`src/rtl/muldiv_pkg.sv`:
```
// Shared types and operation-decode helpers for the iterative multiply/divide unit.
package muldiv_pkg;

  typedef enum logic [2:0] {
    OP_MUL, OP_MULH, OP_MULHSU, OP_MULHU, OP_DIV, OP_DIVU, OP_REM, OP_REMU
  } muldiv_op_e;

  typedef enum logic [1:0] {
    S_IDLE, S_BUSY, S_DONE
  } muldiv_state_e;

  function automatic logic is_div(input muldiv_op_e op);
    return op[2];
  endfunction

  function automatic logic a_signed(input muldiv_op_e op);
    return op inside {OP_MUL, OP_MULH, OP_MULHSU, OP_DIV, OP_REM};
  endfunction

  function automatic logic b_signed(input muldiv_op_e op);
    return op inside {OP_MUL, OP_MULH, OP_DIV, OP_REM};
  endfunction

endpackage

```
`src/rtl/muldiv_sign_fix.sv`:
```
// Two-lane conditional two's-complement negation; used both to take operand
// magnitudes and to restore result signs.
module muldiv_sign_fix #(
  parameter int XW = 32,
  parameter int YW = 32
) (
  input  logic [XW-1:0] x_i,
  input  logic          neg_x_i,
  input  logic [YW-1:0] y_i,
  input  logic          neg_y_i,
  output logic [XW-1:0] x_o,
  output logic [YW-1:0] y_o
);

  always_comb begin
    x_o = neg_x_i ? -x_i : x_i;
    y_o = neg_y_i ? -y_i : y_i;
  end

endmodule

```
`src/rtl/alu_muldiv.sv`:
```
// Iterative M-extension multiply/divide, one bit per cycle, valid/ready on both sides.
// Build option: MULDIV_FAST_PATH_EN finishes divide-by-zero / signed overflow on the accept edge.
module alu_muldiv
  import muldiv_pkg::*;
#(
  parameter int WIDTH = 32,
  parameter int TAG_W = 5
) (
  input  logic             clk,
  input  logic             rst_n,
  input  logic             flush,
  input  logic             in_valid,
  output logic             in_ready,
  input  muldiv_op_e       in_op,
  input  logic [WIDTH-1:0] in_a,
  input  logic [WIDTH-1:0] in_b,
  input  logic [TAG_W-1:0] in_tag,
  output logic             out_valid,
  input  logic             out_ready,
  output logic [WIDTH-1:0] out_result,
  output logic [TAG_W-1:0] out_tag
);

  localparam int CW = $clog2(WIDTH + 1);
  localparam logic [WIDTH-1:0] ZERO = '0;

  muldiv_state_e      state_q, state_d;
  muldiv_op_e         op_q, op_d;
  logic [TAG_W-1:0]   tag_q, tag_d;
  logic               neg_a_q, neg_a_d, neg_b_q, neg_b_d, div0_q, div0_d;
  logic [CW-1:0]      cnt_q, cnt_d;
  logic [2*WIDTH-1:0] acc_q, acc_d;
  logic [WIDTH-1:0]   opb_q, opb_d;

  logic             in_neg_a, in_neg_b, in_div0;
  logic [WIDTH-1:0] mag_a, mag_b;
  logic [WIDTH:0]   mul_sum, rem_sh, diff;

  assign in_neg_a = a_signed(in_op) & in_a[WIDTH-1];
  assign in_neg_b = b_signed(in_op) & in_b[WIDTH-1];
  assign in_div0  = is_div(in_op) && (in_b == ZERO);

`ifdef MULDIV_FAST_PATH_EN
  logic in_ovf;
  assign in_ovf = is_div(in_op) && a_signed(in_op) &&
                  (in_a == {1'b1, {(WIDTH-1){1'b0}}}) && (in_b == {WIDTH{1'b1}});
`endif

  muldiv_sign_fix #(.XW(WIDTH), .YW(WIDTH)) u_fix_in (
    .x_i(in_a), .neg_x_i(in_neg_a), .y_i(in_b), .neg_y_i(in_neg_b),
    .x_o(mag_a), .y_o(mag_b)
  );

  // acc_q holds {product_hi, multiplier} for multiply, {remainder, dividend/quotient} for divide
  assign mul_sum = {1'b0, acc_q[2*WIDTH-1:WIDTH]} + (acc_q[0] ? {1'b0, opb_q} : {1'b0, ZERO});
  assign rem_sh  = acc_q[2*WIDTH-1:WIDTH-1];
  assign diff    = rem_sh - {1'b0, opb_q};

  always_comb begin
    state_d = state_q;
    op_d    = op_q;
    tag_d   = tag_q;
    neg_a_d = neg_a_q;
    neg_b_d = neg_b_q;
    div0_d  = div0_q;
    cnt_d   = cnt_q;
    acc_d   = acc_q;
    opb_d   = opb_q;
    case (state_q)
      S_IDLE: begin
        if (in_valid && !flush) begin
          op_d    = in_op;
          tag_d   = in_tag;
          neg_a_d = in_neg_a;
          neg_b_d = in_neg_b;
          div0_d  = in_div0;
          cnt_d   = CW'(WIDTH);
          state_d = S_BUSY;
          if (is_div(in_op)) begin
            acc_d = {ZERO, mag_a};
            opb_d = mag_b;
          end else begin
            acc_d = {ZERO, mag_b};
            opb_d = mag_a;
          end
`ifdef MULDIV_FAST_PATH_EN
          // Preload what the iterations would have produced: remainder |a|, quotient all ones
          if (in_div0 || in_ovf) state_d = S_DONE;
          if (in_div0) acc_d = {mag_a, {WIDTH{1'b1}}};
`endif
        end
      end
      S_BUSY: begin
        cnt_d = cnt_q - CW'(1);
        if (is_div(op_q)) begin
          if (!diff[WIDTH]) acc_d = {diff[WIDTH-1:0], acc_q[WIDTH-2:0], 1'b1};
          else              acc_d = {rem_sh[WIDTH-1:0], acc_q[WIDTH-2:0], 1'b0};
        end else begin
          acc_d = {mul_sum, acc_q[WIDTH-1:1]};
        end
        if (cnt_q == CW'(1)) state_d = S_DONE;
      end
      S_DONE: begin
        if (out_ready) state_d = S_IDLE;
      end
      default: state_d = S_IDLE;
    endcase
    if (flush) state_d = S_IDLE;
  end

  always_ff @(posedge clk) begin
    if (!rst_n) begin
      state_q <= S_IDLE;
      tag_q   <= '0;
    end else begin
      state_q <= state_d;
      tag_q   <= tag_d;
    end
  end

  always_ff @(posedge clk) begin
    op_q    <= op_d;
    neg_a_q <= neg_a_d;
    neg_b_q <= neg_b_d;
    div0_q  <= div0_d;
    cnt_q   <= cnt_d;
    acc_q   <= acc_d;
    opb_q   <= opb_d;
  end

  logic [2*WIDTH-1:0] fix_x_in, fix_x;
  logic [WIDTH-1:0]   fix_y;

  assign fix_x_in = is_div(op_q) ? {ZERO, acc_q[WIDTH-1:0]} : acc_q;

  muldiv_sign_fix #(.XW(2*WIDTH), .YW(WIDTH)) u_fix_out (
    .x_i(fix_x_in), .neg_x_i(neg_a_q ^ neg_b_q),
    .y_i(acc_q[2*WIDTH-1:WIDTH]), .neg_y_i(neg_a_q),
    .x_o(fix_x), .y_o(fix_y)
  );

  always_comb begin
    out_result = '0;
    if (state_q == S_DONE) begin
      case (op_q)
        OP_MUL:                     out_result = fix_x[WIDTH-1:0];
        OP_MULH, OP_MULHSU, OP_MULHU: out_result = fix_x[2*WIDTH-1:WIDTH];
        OP_DIV, OP_DIVU:            out_result = div0_q ? {WIDTH{1'b1}} : fix_x[WIDTH-1:0];
        default:                    out_result = fix_y;
      endcase
    end
  end

  assign in_ready  = (state_q == S_IDLE);
  assign out_valid = (state_q == S_DONE);
  assign out_tag   = tag_q;

endmodule
```
`config.mk`:
```
export PLATFORM = ihp-sg13g2
export DESIGN_NAME = alu_muldiv
export DESIGN_NICKNAME = d
export VERILOG_FILES = /design/src/rtl/muldiv_pkg.sv /design/src/rtl/muldiv_sign_fix.sv /design/src/rtl/alu_muldiv.sv
export SDC_FILE = /design/constraint.sdc
export NUM_CORES = 1
export LEC_CHECK = 0
export ABC_AREA = 1
export BUFFER_PORTS_ARGS = -buffer_cell sg13g2_buf_2
export CAP_MARGIN = 20
export CORE_MARGIN = 24
export CORE_UTILIZATION = 57
export DETAILED_ROUTE_END_ITERATION = 10
export PLACE_DENSITY = 0.79
export SYNTH_ARGS = -nofsm -noshare
export SYNTH_HDL_FRONTEND = slang
export SYNTH_SLANG_ARGS = --single-unit
```
`constraint.sdc`:
```
create_clock -name clk -period 3.8 [get_ports clk]
set_clock_uncertainty 0.15 [all_clocks]
set_input_delay 0.38 -clock clk [delete_from_list [all_inputs] [get_ports clk]]
set_output_delay 0.38 -clock clk [all_outputs]
set_load 0.02 [all_outputs]
```
# After elaboration in Yosys (flattened, before gate mapping)
# Index checks and enable logic that the tools add are counted.
[totals]
ff_bits = 115
latch_bits = 0
mem_bits_rw = 0
rom_bits = 0
input_bits = 77
out_inout_bits = 39
wordCells = 72
memories = 0
[op_classes]
n_addsub = 7
mul = 0
div = 0
magnitude_cmp = 0
n_eq_ne = 15
n_shift = 0
mux = 21
bitwise_logic = 4
reduce_logical = 16
[op_table]
columns = ["op", "n"]
rows = [
  ["$mux W64", 5],
  ["$mux W32", 8],
  ["$pmux W64 S2", 1],
  ["$neg A32 Y32", 3],
  ["$pmux W32 S3", 1],
  ["$neg A64 Y64", 1],
  ["$add A32 B32 Y33", 1],
  ["$sub A33 B32 Y33", 1],
  ["$logic_not A32 Y1", 1],
  ["$eq A3 B3 Y1 const B", 4],
  ["$pmux W6 S2", 1],
  ["$eq A3 B2 Y1 const B", 3],
  ["$eq A3 B1 Y1 const B", 2],
  ["$eq A6 B1 Y1 const B", 1],
  ["$logic_not A3 Y1", 2],
  ["$mux W2", 3],
  ["$mux W6", 1],
  ["$pmux W2 S3", 1],
  ["$sub A6 B1 Y6 const B", 1],
  ["$reduce_bool A5 Y1", 1],
  ["$ne A2 B1 Y1 const B", 2],
  ["$reduce_and A2 Y1", 2],
  ["$reduce_bool A4 Y1", 1],
  ["$reduce_or A2 Y1", 2],
  ["other kinds (12)", 14],
]

# Depth between registers and ports, before layout
# Gate-level depths: netlist of the first run.
[logic_depth]
word_depth = 7
ltp_mapped = 44
mapped_depth_nobuf = 42

# Hierarchy
# A second synthesis of the first run with hierarchy kept.
[unflattened]
cells_unflattened = 2207
hier_area_um2 = 23902.3
[modules_own_cells]
columns = ["module", "instances", "cells_each", "area_per_inst_um2", "seq_area_each_um2"]
rows = [
  ["alu_muldiv", 1, 1613, 18138.0, 5633.7],
  ["muldiv_sign_fix (u_fix_out)", 1, 361, 3532.6, 0.0],
  ["muldiv_sign_fix (u_fix_in)", 1, 233, 2231.7, 0.0],
]

# Worst setup path after synthesis of the first run
# No wires, ideal clock.
[synth_timing]
kind = "register -> output"
from = "register acc_q[0]"
to = "output out_result[27]"
arrival_time_ns = 3.439
required_ns = 3.270
setup_slack_ns = -0.169
stages_incl_launch_ff = 43
path_buffers = 2
path_cell_list = "dfrbpq_1 > buf_16 > inv_16 > nand4_1 > nor2_2 > nand2_2 > nor2_2 > nand3_1 > nor2_2 > nand2_2 > nor2_2 > nand2_2 > nor2_2 > inv_2 > nor2_2 > nand2_2 > nor2_2 > nand2_2 > [... 7 more ...] > nand2_2 > nor2_2 > nand2_2 > nor2_2 > nand2_2 > a21oi_2 > inv_2 > o21ai_1 > nand2_2 > inv_2 > o21ai_1 > buf_4 > a21oi_2 > inv_4 > a21oi_2 > a21oi_1 > o21ai_1 > a21oi_2"
[synth_between]
elab_chain_cells = 6
[synth_rtl]
columns = ["element", "line_no", "text"]
rows = [
  ["start, declared", "alu_muldiv.sv:32", "logic [2*WIDTH-1:0] acc_q, acc_d;"],
  ["start signal, assigned", "alu_muldiv.sv:127", "acc_q <= acc_d;"],
  ["$mux W64 (*)", "alu_muldiv.sv:134", "assign fix_x_in = is_div(op_q) ? {ZERO, acc_q[WIDTH-1:0]} : acc_q;"],
  ["$neg A64 Y64 (*)", "muldiv_sign_fix.sv:16", "x_o = neg_x_i ? -x_i : x_i;"],
  ["$mux W64 (*)", "muldiv_sign_fix.sv:16", ""],
  ["$mux W32", "alu_muldiv.sv:148", "OP_DIV, OP_DIVU: out_result = div0_q ? {WIDTH{1'b1}} : fix_x[WIDTH-1:0];"],
  ["$pmux W32 S3 (*)", "alu_muldiv.sv:145", "case (op_q)"],
  ["$mux W32 (*)", "alu_muldiv.sv:144", "if (state_q == S_DONE) begin"],
  ["end, declared", "alu_muldiv.sv:20", "output logic [WIDTH-1:0] out_result,"],
]
# Mark *: on every way between the ends. The rest lies on a longest branch, timed or not.

# Worst setup path in the final report of the first run
# Ends and elaborated chain as after synthesis.

==> key figures, run 1 <==
Timing
  – Period utilization: 125%
  – Endpoints failing hold: 0
  – Setup WS post-layout: -0.957 ns
  – Setup-failing EPs final: 37
  – Final count of pins violating max slew: 0
  – Worst-Margin Slew: between 0.4 and 0.5 ns
  – Max-fanout violation count: 1
  – Tmin final: roughly 4.8 ns
  – RSZ-0062 raised after global routing: true
  – Max Clk Rate: between 200 and 250 MHz
  – Rel. slew slack: 80.2%
  – Final TNS setup: -24.10 ns

Routing
  – Via count: around 17000
  – Pre-antenna DRT Iters: 5
  – DRC violations left: 0
  – DRT iter0 DRCs: approximately 1700
  – Vias/cell: approximately 6.2
  – ANT nets after route: 0
  – Per-cell routed wire length: roughly 25 microns
  – WL final: 68.0 mm

Die
  – Tapcell count: 0
  – Initial Util: about 58%
  – Die Height: 249 microns
  – Cell row count: 52
  – Die ar.: between 0.06 and 0.07 sq mm
  – Die Width: about 250 microns
  – Core Area: 0.0394 sq mm
  – I/O pin count: about 120

Placement
  – Detailed placement HPWL: between 50 and 60 mm
  – Global placer's final weighted congestion: 0.534
  – Pre-CTS setup slack: -0.301 ns
  – Buffers on Ports: ~120

Worst hold path
  – HP Class: in2reg
  – Worst hold stages: 3

Synth
  – Top post-synthesis cells by count: nand2_1 (336), a21oi_1 (252), o21ai_1 (251), inv_1 (225), nor2_1 (196)
  – Dominant cell type by area after synthesis: dfrbpq_1
  – Mapped Avg Cell Area: approximately 11 sq um
  – Synthesis-stage register bit count: ~120
  – Post-synth top area share: roughly a quarter
  – Synth area leaders: dfrbpq_1 (25%), nand2_1 (11%), a21oi_1 (9.9%)
  – Synth Instances: roughly 2100
  – Synth cell types: 35
  – Post-Syn Area: 0.0230 sq mm
  – Synth warn: 1
  – Synth Flop Type: dfrbpq_1
  – Sequential fraction of the synthesis area: between 20 and 25%
  – Most frequent cell after synthesis: nand2_1

Global route
  – Initial antenna violation count: 0
  – Largest net degree at the start of global routing: 17
  – Global-route wire length before repair: 99.1 mm
  – Global route overflow: 0
  – Number of global-route vias before repair: between 10000 and 15000
  – Overall routing resource usage: between 10% and 20%

Clock tree
  – Clk Latency, worst-skew pair: around 0.38 ns
  – H-tree depth: 5
  – CTS Sinks: roughly 120
  – Clk slew on worst S/H paths: 0.02 ns
  – Clk root buf: buf_8
  – TritonCTS clock tree: done
  – Inserted Clock Buffers: 49
  – Clock Path Buffers: 3

Finish
  – Layout area overhead: 29.3%
  – Nets: 2775
  – Share of layout cells above drive strength 1: a little over an eighth
  – # diodes: 0

Critical path
  – Reg2reg start: acc_q[32]
  – R2r worst-path depth: 47
  – CP Capture Type: output pin
  – Critical path endpoint: out_result[27]
  – Crit Reg-Reg Endpoint: acc_q[48]
  – Arrival @ worst endpoint: ~4.2 ns
  – R2R Setup Slk: -0.03 ns
  – Worst Path Max Fanout: 3
  – Critical path class: reg2out
  – WP data required: 3.27 ns
  – Max stage delay on crit path: 0.23 ns
  – Worst setup path startpoint: acc_q[0]
  – Slowest CP cell: dfrbpq_2
  – Worst Setup Start Kind: flip-flop
  – Most frequent CP cell: nor2_2

Outcome
  – Run status: complete, but fails checks
  – Failing checks: max-fanout violations, negative setup slack

Pwr
  – NetSw: about 2500 uW
  – Internal: between 4000 and 5000 uW
  – Power Density: ~230 mW/mm^2
  – VDD IR-drop max: 4.69 mV
  – Clk pwr share: 26.7%
  – Sw frac: 37.1%
  – Flop pwr share: a little over 30%
  – Leakage: slightly above 0.8 uW
  – Combinational share of power: 42.6%

Job
  – Max cap viols: 0
-- final cells by class --
class / instances / area [sq um]
tie cells: 115 / 835
clock inverters: 13 / 70.8
inverters: 236 / 1360
repair buffers: 579 / 5090
clock buffers: 49 / 1500
fillers: 1858 / 9720
multi-input cells: 1602 / 15200
flip-flops and latches: 115 / 5640
-- cell families after synthesis --
kind of cell	after synthesis	share of synthesized area, %
other	1	0.0316
AND/OR/NAND/NOR	869	30.9
AO/OA/AOI/OAI	608	25.3
XOR/XNOR	125	7.89
buffers and inverters	404	11.4
flip-flops	115	24.5
-- per-stage QoR --
step / instances / hold WS, ns / power (uW) / utilization [%] / cell area (sq um)
2_1_floorplan: 2236 / 0.122 / 3770 / - / 23900
3_3_place_gp: 2484 / 0.126 / 4460 / 65.7 / 25900
3_5_place_dp: 2484 / 0.132 / 4530 / 65.7 / 25900
4_1_cts: 2620 / 0.0132 / 6400 / 72.2 / 28500
5_1_grt: 2709 / 0.00645 / 7140 / 75.4 / 29700
6_report: 2709 / 0.0594 / 6800 / 75.4 / 29700
-- registers in the layout, indices dropped and copies added, names as in the netlist --
name     cells
state_q      2
cnt_q        6
acc_q       64
div0_q       1
op_q         3
neg_b_q      1
opb_q       32
out_tag      5
neg_a_q      1
-- critical path, delay by kind of cell (launching register included) --
| kind | cells | cell delay, ns |
|---|---|---|
| and+or+nand+nor | 27 | 2.35 |
| DFF | 1 | 0.23 |
| buffers and inverters | 8 | 0.52 |
| AOI/OAI and AO/OA | 8 | 0.75 |
-- routing by layer --
metal	global-route usage [%]	part of all wire (%)	routed length, microns
Metal2	31.3	44	29900
Metal3	22.4	45	30500
Metal4	1.16	11	7250
Metal5	0.0503	0.53	360
-- what timing repair did --
| item | in CTS | in global routing |
|---|---|---|
| gates resized for setup | 54 | 120 |
| endpoints found under the setup margin | 36 | 74 |
| pin swaps | 15 | 56 |
| hold endpoints to repair | 0 | 2 |
| setup buffers | 79 | 120 |
| hold buffers | 0 | 1 |
-- power groups by stage --
| stage | registers [uW] | clock network, uW | logic, uW |
|---|---|---|---|
| final | 2090 | 1810 | 2890 |
| after global routing | 2110 | 1890 | 3140 |
| after CTS | 2080 | 1810 | 2520 |
| after detailed placement | 2090 | 0 | 2450 |
| after global placement | 2080 | 0 | 2380 |
| after floorplan | 1960 | 0 | 1810 |
-- cells in the final DEF (no fill, tap or decap), types with 11 or more instances in the layout --
cell type  count
buf_1        434
nand2_1      288
o21ai_1      251
inv_1        230
a21oi_1      215
nor2_1       184
tiehi        115
dfrbpq_1     109
nand3_1      107
buf_2        104
xnor2_1       94
nor3_1        72
a22oi_1       72
buf_8         67
nand2_2       62
a21oi_2       48
nand2b_1      48
xor2_1        31
nor2_2        26
nor2b_1       22
buf_16        19
a221oi_1      16
inv_2         15
nand3b_1      14
nor3_2        11
and3_1        11
-- how the worst min path moves through the flow --
stage                     startpoint    endpoint  slack (ns)
after floorplan             cnt_q[4]    cnt_q[4]        0.12
after global placement    out_tag[4]  out_tag[4]        0.13
after detailed placement  out_tag[4]  out_tag[4]        0.13
after CTS                      rst_n  out_tag[4]        0.01
after global routing       in_tag[1]  out_tag[1]       0.006
final                      in_tag[4]  out_tag[4]        0.06
No activity file was read; power rests on OpenSTA's default activity.
==> run 2, diff against run 1 <==
- ABC_AREA: 1 -> 0
- CORE_UTILIZATION: 57 -> 55
- PLACE_DENSITY: 0.79 -> 0.76
==> run 2 against run 1 <==
Core utilization fell by 12 points; the run ends with max-fanout violations unresolved; clock-buffer cell count did not move; combinational power fell by 18%; largest cell class unchanged.
==> key figures, run 2 <==
Outcome
  – Run status: complete, but fails checks (unchanged)
  – Failing checks: max-fanout violations (was max-fanout violations, negative setup slack)

Finish
  – Design area: 0.0288 sq mm (was 0.0297 sq mm)
  – Layout area overhead: 11.9% (was 29.3%)
  – Most common cell after layout, fill and taps aside: nand2_1 (was buf_1)
  – Most frequent cells in the layout: nand2_1 (301), o21ai_1 (264), buf_1 (213), xnor2_1 (207), a21oi_1 (191) (was buf_1 (434), nand2_1 (288), o21ai_1 (251), inv_1 (230), a21oi_1 (215))
  – # diodes: 0 (unchanged)
  – Fillcell total: 2479 (was 1858)
  – Nets: 2504 (was 2775)
  – Max reg flops: 64 (unchanged)
  – Top reg by flops: acc_q (unchanged)
  – Largest regs: acc_q x64, opb_q x32, cnt_q x6 (unchanged)
  – Share of layout cells above drive strength 1: 8.70% (was 13.5%)

Timing
  – Final TNS setup: 0 ns (was -24.10 ns)
  – RSZ-0062 raised after global routing: true (unchanged)
  – Max-fanout violation count: 1 (unchanged)
  – Rel. slew slack: 80.8% (was 80.2%)
  – Tmin final: 3.77 ns (was 4.76 ns)
  – Final count of pins violating max slew: 0 (unchanged)
  – Worst-Margin Slew: 0.482 ns (was 0.496 ns)
  – Hold WS: 0.0540 ns (was 0.0594 ns)
  – Max Clk Rate: 266 MHz (was 210 MHz)
  – Setup-failing EPs final: 0 (was 37)
  – Period utilization: 99.1% (was 125%)
  – Endpoints failing hold: 0 (unchanged)

Die
  – Cell row count: 56 (was 52)
  – Die ar.: 0.0698 sq mm (was 0.0619 sq mm)
  – Core Area: 0.0457 sq mm (was 0.0394 sq mm)
  – Die Height: 264 microns (was 249 microns)
  – I/O pin count: 116 (unchanged)
  – Die Width: 264 microns (was 249 microns)
  – Tapcell count: 0 (unchanged)
  – Initial Util: 56.3% (was 58.3%)

Clock tree
  – Clk slew on worst S/H paths: 0.03 ns (was 0.02 ns)
  – Inserted Clock Buffers: 49 (unchanged)
  – CTS Sinks: 115 (unchanged)
  – TritonCTS clock tree: done (unchanged)
  – Clk root buf: buf_8 (unchanged)
  – Clk Latency, worst-skew pair: 0.38 ns (about the same)
  – Clock Path Buffers: 3 (unchanged)
  – H-tree depth: 5 (unchanged)

Placement
  – Global placer's final weighted congestion: 0.576 (was 0.534)
  – Buffers on Ports: 115 (unchanged)
  – Placed instance area: 0.0269 sq mm (was 0.0259 sq mm)
  – Detailed placement HPWL: 51.0 mm (was 51.2 mm)

Routing
  – Pre-antenna DRT Iters: 5 (unchanged)
  – ANT nets after route: 0 (unchanged)
  – Via count: 15700 (was 16800)
  – Vias/cell: 6.46 (was 6.21)
  – DRT iter0 DRCs: 1581 (was 1686)
  – WL final: 63.8 mm (was 68.0 mm)
  – Per-cell routed wire length: 26.2 microns (was 25.1 microns)
  – DRC violations left: 0 (unchanged)

Pwr
  – VDD IR-drop max: 5.08 mV (was 4.69 mV)
  – NetSw: 2200 uW (was 2520 uW)
  – Flop pwr share: 33.4% (was 30.7%)
  – Sw frac: 34.9% (was 37.1%)
  – Internal: 4100 uW (was 4280 uW)
  – Combinational share of power: 37.8% (was 42.6%)
  – Power Density: 219 mW/mm^2 (was 229 mW/mm^2)
  – Clk pwr share: 28.8% (was 26.7%)
  – Leakage: 1.22 uW (was 0.812 uW)

Synth
  – Synthesis-stage register bit count: 115 (unchanged)
  – Synth area leaders: dfrbpq_1 (22%), xnor2_1 (12%), o21ai_1 (9.3%) (was dfrbpq_1 (25%), nand2_1 (11%), a21oi_1 (9.9%))
  – Synth Flop Type: dfrbpq_1 (unchanged)
  – Post-synth top area share: 21.9% (was 24.5%)
  – Post-Syn Area: 0.0257 sq mm (was 0.0230 sq mm)
  – Most frequent cell after synthesis: nand2_1 (unchanged)
  – Synth cell types: 37 (was 35)
  – Compound-Gate Fraction of Synth Area: 23.2% (was 25.3%)
  – Synth Instances: 2202 (was 2122)
  – Xor and xnor fraction of the mapped netlist area: 14.8% (was 7.89%)
  – Multiplexer share of the synthesized area: 2.96% (was 0%)
  – Dominant cell type by area after synthesis: dfrbpq_1 (unchanged)
  – Synth warn: 1 (unchanged)
  – Simple-gate portion of the synthesized area: 26.7% (was 30.9%)
  – Sequential fraction of the synthesis area: 21.9% (was 24.5%)
  – Mapped Avg Cell Area: 11.7 sq um (was 10.8 sq um)
  – Largest family of logic cells by synthesized area: simple AND/OR/NAND/NOR gates (unchanged)
  – Top post-synthesis cells by count: nand2_1 (301), o21ai_1 (264), buf_1 (258), xnor2_1 (207), a21oi_1 (196) (was nand2_1 (336), a21oi_1 (252), o21ai_1 (251), inv_1 (225), nor2_1 (196))

Global route
  – Largest net degree at the start of global routing: 17 (unchanged)
  – Global-route wire length before repair: 98.0 mm (was 99.1 mm)
  – Overall routing resource usage: 11.9% (was 13.5%)
  – Initial antenna violation count: 0 (unchanged)
  – Global route overflow: 0 (unchanged)
  – Number of global-route vias before repair: 15000 (about the same)

Job
  – Max cap viols: 0 (unchanged)

Worst hold path
  – Hold Path Sink: state_q[1] (was out_tag[4])
  – Worst hold stages: 4 (was 3)
  – HP Class: in2reg (unchanged)
  – Hold path start: flush (was in_tag[4])

Critical path
  – Critical path class: reg2out (unchanged)
  – Crit Reg-Reg Endpoint: acc_q[33] (was acc_q[48])
  – R2R Setup Slk: 0.24 ns (was -0.03 ns)
  – Arrival @ worst endpoint: 3.24 ns (was 4.23 ns)
  – R2r worst-path depth: 19 (was 47)
  – Worst Setup Start Kind: flip-flop (unchanged)
  – WP data required: 3.27 ns (about the same)
  – CP Capture Type: output pin (unchanged)
  – Worst Path Max Fanout: 7 (was 3)
  – Reg2reg start: acc_q[50] (was acc_q[32])
==> run 2: cell count changes after synthesis, moves of 24 or more <==
| cell | before | now |
|---|---|---|
| nor2b_1 | 22 | 50 |
| a221oi_1 | 16 | 52 |
| inv_1 | 225 | 82 |
| nor3_1 | 82 | 55 |
| mux2_1 | 0 | 42 |
| a21oi_1 | 252 | 196 |
| xnor2_1 | 94 | 207 |
| buf_1 | 156 | 258 |
| or2_1 | 5 | 32 |
| and2_1 | 6 | 34 |
| nand2_1 | 336 | 301 |
| nand3_1 | 107 | 32 |
| xor2_1 | 31 | 55 |
==> run 2: area by class of cell <==
type,count,area (sq um),share of cell area [%]
repair buffers,343,2830,9.84
multi-input cells,1721,17500,60.6
clock buffers,49,1500,5.23
tie cells,115,835,2.90
inverters,82,446,1.55
flip-flops and latches,115,5640,19.6
clock inverters,13,70.8,0.246
==> run 2: critical path: stages (launching register included) <==
cell	delay, ns
dfrbpq_2	0.19
nor4_2	0.18
nand4_1	0.20
nor4_2	0.21
nand4_1	0.21
nor4_2	0.19
nand4_1	0.21
nor4_2	0.19
nand3b_1	0.17
nor4_2	0.15
buf_4	0.15
a21oi_2	0.09
buf_8	0.10
buf_16	0.08
nor2_2	0.05
xnor2_1	0.07
a221oi_1	0.22
nor2_1	0.09
buf_2	0.11
==> run 2: power by group through the flow <==
stage	Sequential, uW	Combinational (uW)	Clock [uW]
final	2100	2380	1810
after global routing	2130	2600	1890
after CTS	2100	2260	1810
after detailed placement	2110	2230	0
after global placement	2100	2180	0
after floorplan	1930	1940	0
==> run 2: repair_timing <==
item,4_1_cts,5_1_grt
gates resized for setup,2,23
endpoints found under the hold margin,0,3
endpoints found under the setup margin,26,44
pin swaps,6,23
hold buffers,0,1
setup buffers,5,20
==> run 2: worst max-delay path by stage <==
stage / start / slack, ns / to / cells past startpoint
after global placement: acc_q[3] / 0.06 / out_result[16] / 17
after floorplan: acc_q[0] / 0.63 / out_result[25] / 19
final: acc_q[3] / 0.03 / out_result[10] / 18
after global routing: acc_q[3] / -0.20 / out_result[16] / 17
after CTS: acc_q[3] / 0.002 / out_result[16] / 17
after detailed placement: acc_q[3] / -0.02 / out_result[16] / 17
==> run 2: through the flow <==
stage	worst slack [ns]	instances	utilization, %	power, uW
3_5_place_dp	-0.0246	2350	58.7	4340
3_3_place_gp	0.0552	2350	58.7	4280
2_1_floorplan	0.633	2316	-	3870
4_1_cts	0.00198	2417	62.3	6160
5_1_grt	-0.197	2438	63.0	6610
6_report	0.0343	2438	63.0	6300
==> run 2: per-layer routing <==
layer	global-route usage [%]	wire [microns]	vias to the layer above
Metal4	1.11	5050	8
Metal3	19.4	29300	764
Metal1	-	-	7777
Metal5	0	28	-
Metal2	27.9	29400	7191
==> run 2: kinds of logic after synthesis <==
| group | after synthesis |
|---|---|
| XOR/XNOR | 262 |
| buffers and inverters | 365 |
| flip-flops | 115 |
| other | 1 |
| AO/OA/AOI/OAI | 601 |
| multiplexers | 42 |
| AND/OR/NAND/NOR | 816 |
==> run 3, diff against run 2 <==
- REMOVE_ABC_BUFFERS: unset -> 1
==> run 3 against run 2 <==
The flow finishes with violations (max-fanout violations, negative setup slack); first-iteration DRC count down 18%; combinational power is essentially flat; sequential power about the same; critical path depth rose by 1; final cell count rose by 0.78%; clock-buffer cell count is the same; global-route usage hardly changed; highest routed layer unchanged.
==> key figures, run 3 (synthesis results as in run 2) <==
Finish
  – Final core occ: 63.1% (was 63.0%)
  – # diodes: 0 (unchanged)
  – Top reg by flops: acc_q (unchanged)
  – Most common cell after layout, fill and taps aside: nand2_1 (unchanged)
  – Largest regs: acc_q x64, opb_q x32, cnt_q x6 (unchanged)
  – Nets: 2523 (was 2504)
  – Design area: 0.0289 sq mm (was 0.0288 sq mm)
  – Share of layout cells above drive strength 1: 8.22% (was 8.70%)
  – Layout area overhead: 12.2% (was 11.9%)
  – Most frequent cells in the layout: nand2_1 (301), o21ai_1 (264), buf_1 (240), xnor2_1 (207), a21oi_1 (193) (was nand2_1 (301), o21ai_1 (264), buf_1 (213), xnor2_1 (207), a21oi_1 (191))
  – Max reg flops: 64 (unchanged)

Timing
  – Worst-Margin Slew: 0.604 ns (was 0.482 ns)
  – Tmin final: 3.85 ns (was 3.77 ns)
  – Setup WS post-layout: -0.0467 ns (was 0.0343 ns)
  – Rel. slew slack: 75.9% (was 80.8%)
  – Endpoints failing hold: 0 (unchanged)
  – Max Clk Rate: 260 MHz (was 266 MHz)
  – Period utilization: 101% (was 99.1%)
  – Final count of pins violating max slew: 0 (unchanged)
  – Final TNS setup: -0.0467 ns (was 0 ns)
  – Setup-failing EPs final: 1 (was 0)
  – RSZ-0062 raised after global routing: true (unchanged)
  – Max-fanout violation count: 1 (unchanged)

Die
  – Die Width: 264 microns (unchanged)
  – Die Height: 264 microns (unchanged)
  – I/O pin count: 116 (unchanged)
  – Cell row count: 56 (unchanged)
  – Tapcell count: 0 (unchanged)
  – Die ar.: 0.0698 sq mm (unchanged)
  – Initial Util: 56.3% (unchanged)
  – Core Area: 0.0457 sq mm (unchanged)

Job
  – Max cap viols: 0 (unchanged)

Pwr
  – Flop pwr share: 33.6% (was 33.4%)
  – Power Density: 217 mW/mm^2 (was 219 mW/mm^2)
  – NetSw: 2180 uW (was 2200 uW)
  – Internal: 4090 uW (was 4100 uW)
  – Combinational share of power: 37.5% (was 37.8%)
  – Sw frac: 34.8% (was 34.9%)
  – VDD IR-drop max: 5.60 mV (was 5.08 mV)
  – Leakage: 1.20 uW (was 1.22 uW)
  – Clk pwr share: 28.8% (about the same)
  – Final Power: 6260 uW (was 6300 uW)

Global route
  – Initial antenna violation count: 0 (unchanged)
  – Number of global-route vias before repair: 14800 (was 15000)
  – Global route overflow: 0 (unchanged)
  – Largest net degree at the start of global routing: 17 (unchanged)
  – Overall routing resource usage: 11.9% (about the same)
  – Global-route wire length before repair: 98.8 mm (was 98.0 mm)

Critical path
  – Worst Path Max Fanout: 5 (was 7)
  – Arrival @ worst endpoint: 3.32 ns (was 3.24 ns)
  – WP data required: 3.27 ns (about the same)
  – Worst Setup Start Kind: flip-flop (unchanged)
  – CP Capture Type: output pin (unchanged)
  – Critical path class: reg2out (unchanged)

Routing
  – WL final: 64.0 mm (was 63.8 mm)
  – DRT iter0 DRCs: 1304 (was 1581)
  – Via count: 15800 (was 15700)
  – DRC violations left: 0 (unchanged)
  – WL Metal3: 28.9 mm (was 29.3 mm)
  – Routed wl Metal4: 4.87 mm (was 5.05 mm)
  – Routed length on Metal2: 30.2 mm (was 29.4 mm)
  – Per-cell routed wire length: 26.0 microns (was 26.2 microns)
  – ANT nets after route: 0 (unchanged)
  – Vias/cell: 6.42 (was 6.46)
  – Pre-antenna DRT Iters: 5 (unchanged)
  – Max layer used: Metal5 (unchanged)

Placement
  – Detailed placement HPWL: 51.2 mm (was 51.0 mm)
  – Global placer's final weighted congestion: 0.531 (was 0.576)
  – Buffers on Ports: 115 (unchanged)
  – Placed instance area: 0.0269 sq mm (about the same)
  – Pre-CTS setup slack: 0.0435 ns (was -0.0246 ns)

Clock tree
  – Clk slew on worst S/H paths: 0.02 ns (was 0.03 ns)
  – Clock Path Buffers: 3 (unchanged)
  – H-tree depth: 5 (unchanged)
  – TritonCTS clock tree: done (unchanged)
  – Clk Latency, worst-skew pair: 0.38 ns (about the same)
  – Clk root buf: buf_8 (unchanged)
  – Inserted Clock Buffers: 49 (unchanged)
  – CTS Sinks: 115 (unchanged)

Worst hold path
  – HP Class: in2reg (unchanged)

Outcome
  – Failing checks: max-fanout violations, negative setup slack (was max-fanout violations)
  – Run status: complete, but fails checks (unchanged)
==> run 3: cell types whose count changed in the layout (fill, tap and decap cells not counted) <==
cell and change:
buf_8 +1, buf_2 -7, nor2_2 +1, a21oi_2 -2
buf_1 +27, buf_16 -1, nor2_1 -1, buf_4 -1
a21oi_1 +2, dfrbpq_1 +1, dfrbpq_2 -1
==> run 3: critical path: stages, from the launching register on <==
cell	delay [ns]
dfrbpq_1	0.22
nor4_2	0.13
nand4_1	0.19
nor4_2	0.15
nand4_1	0.18
buf_2	0.13
nor4_2	0.14
nand4_1	0.19
nor4_2	0.18
nand3b_1	0.17
nor4_2	0.24
buf_1	0.14
a21oi_2	0.10
buf_8	0.12
a21oi_2	0.07
o21ai_1	0.07
xor2_1	0.11
a221oi_1	0.19
nor2_1	0.09
buf_2	0.11
==> run 3: area by class of cell <==
class                   count  area [sq um]
flip-flops and latches    115          5640
inverters                  82           446
repair buffers            362          2930
clock inverters            13          70.8
tie cells                 115           835
fillers                  2495         16900
clock buffers              49          1500
multi-input cells        1721         17400
==> run 3: repair_timing <==
action	4_1_cts	5_1_grt
gates resized for setup	1	18
hold buffers	1	0
endpoints found under the hold margin	2	0
cloned	0	0
pin swaps	9	26
endpoints found under the setup margin	30	31
setup buffers	27	21
==> run 3: through the flow <==
stage	hold slack, ns	cells
3_5_place_dp	0.140	2351
4_1_cts	0.0132	2441
6_report	0.0563	2457
3_3_place_gp	0.134	2351
5_1_grt	0.0258	2457
2_1_floorplan	0.121	2033
==> run 3: power groups by stage <==
stage	combinational (uW)	clock, uW	sequential [uW]
after detailed placement	2210	0	2110
after global routing	2560	1880	2130
after floorplan	1540	0	2130
after global placement	2160	0	2100
after CTS	2230	1810	2100
final	2350	1810	2110
==> run 3: final timing paths <==
check,from,endpoint,slack (ns),cells after the start
max,acc_q[3],out_result[16],-0.05,19
min,flush,state_q[1],0.06,4
max reg2reg,acc_q[33],acc_q[32],0.26,17
min reg2reg,opb_q[19],opb_q[19],0.15,2
==> run 3: per-layer routing <==
metal | vias to the layer above | global-route usage [%]
Metal1 | 7809 | -
Metal4 | 14 | 0.498
Metal5 | - | 0
Metal2 | 7173 | 28.8
Metal3 | 780 | 19.3
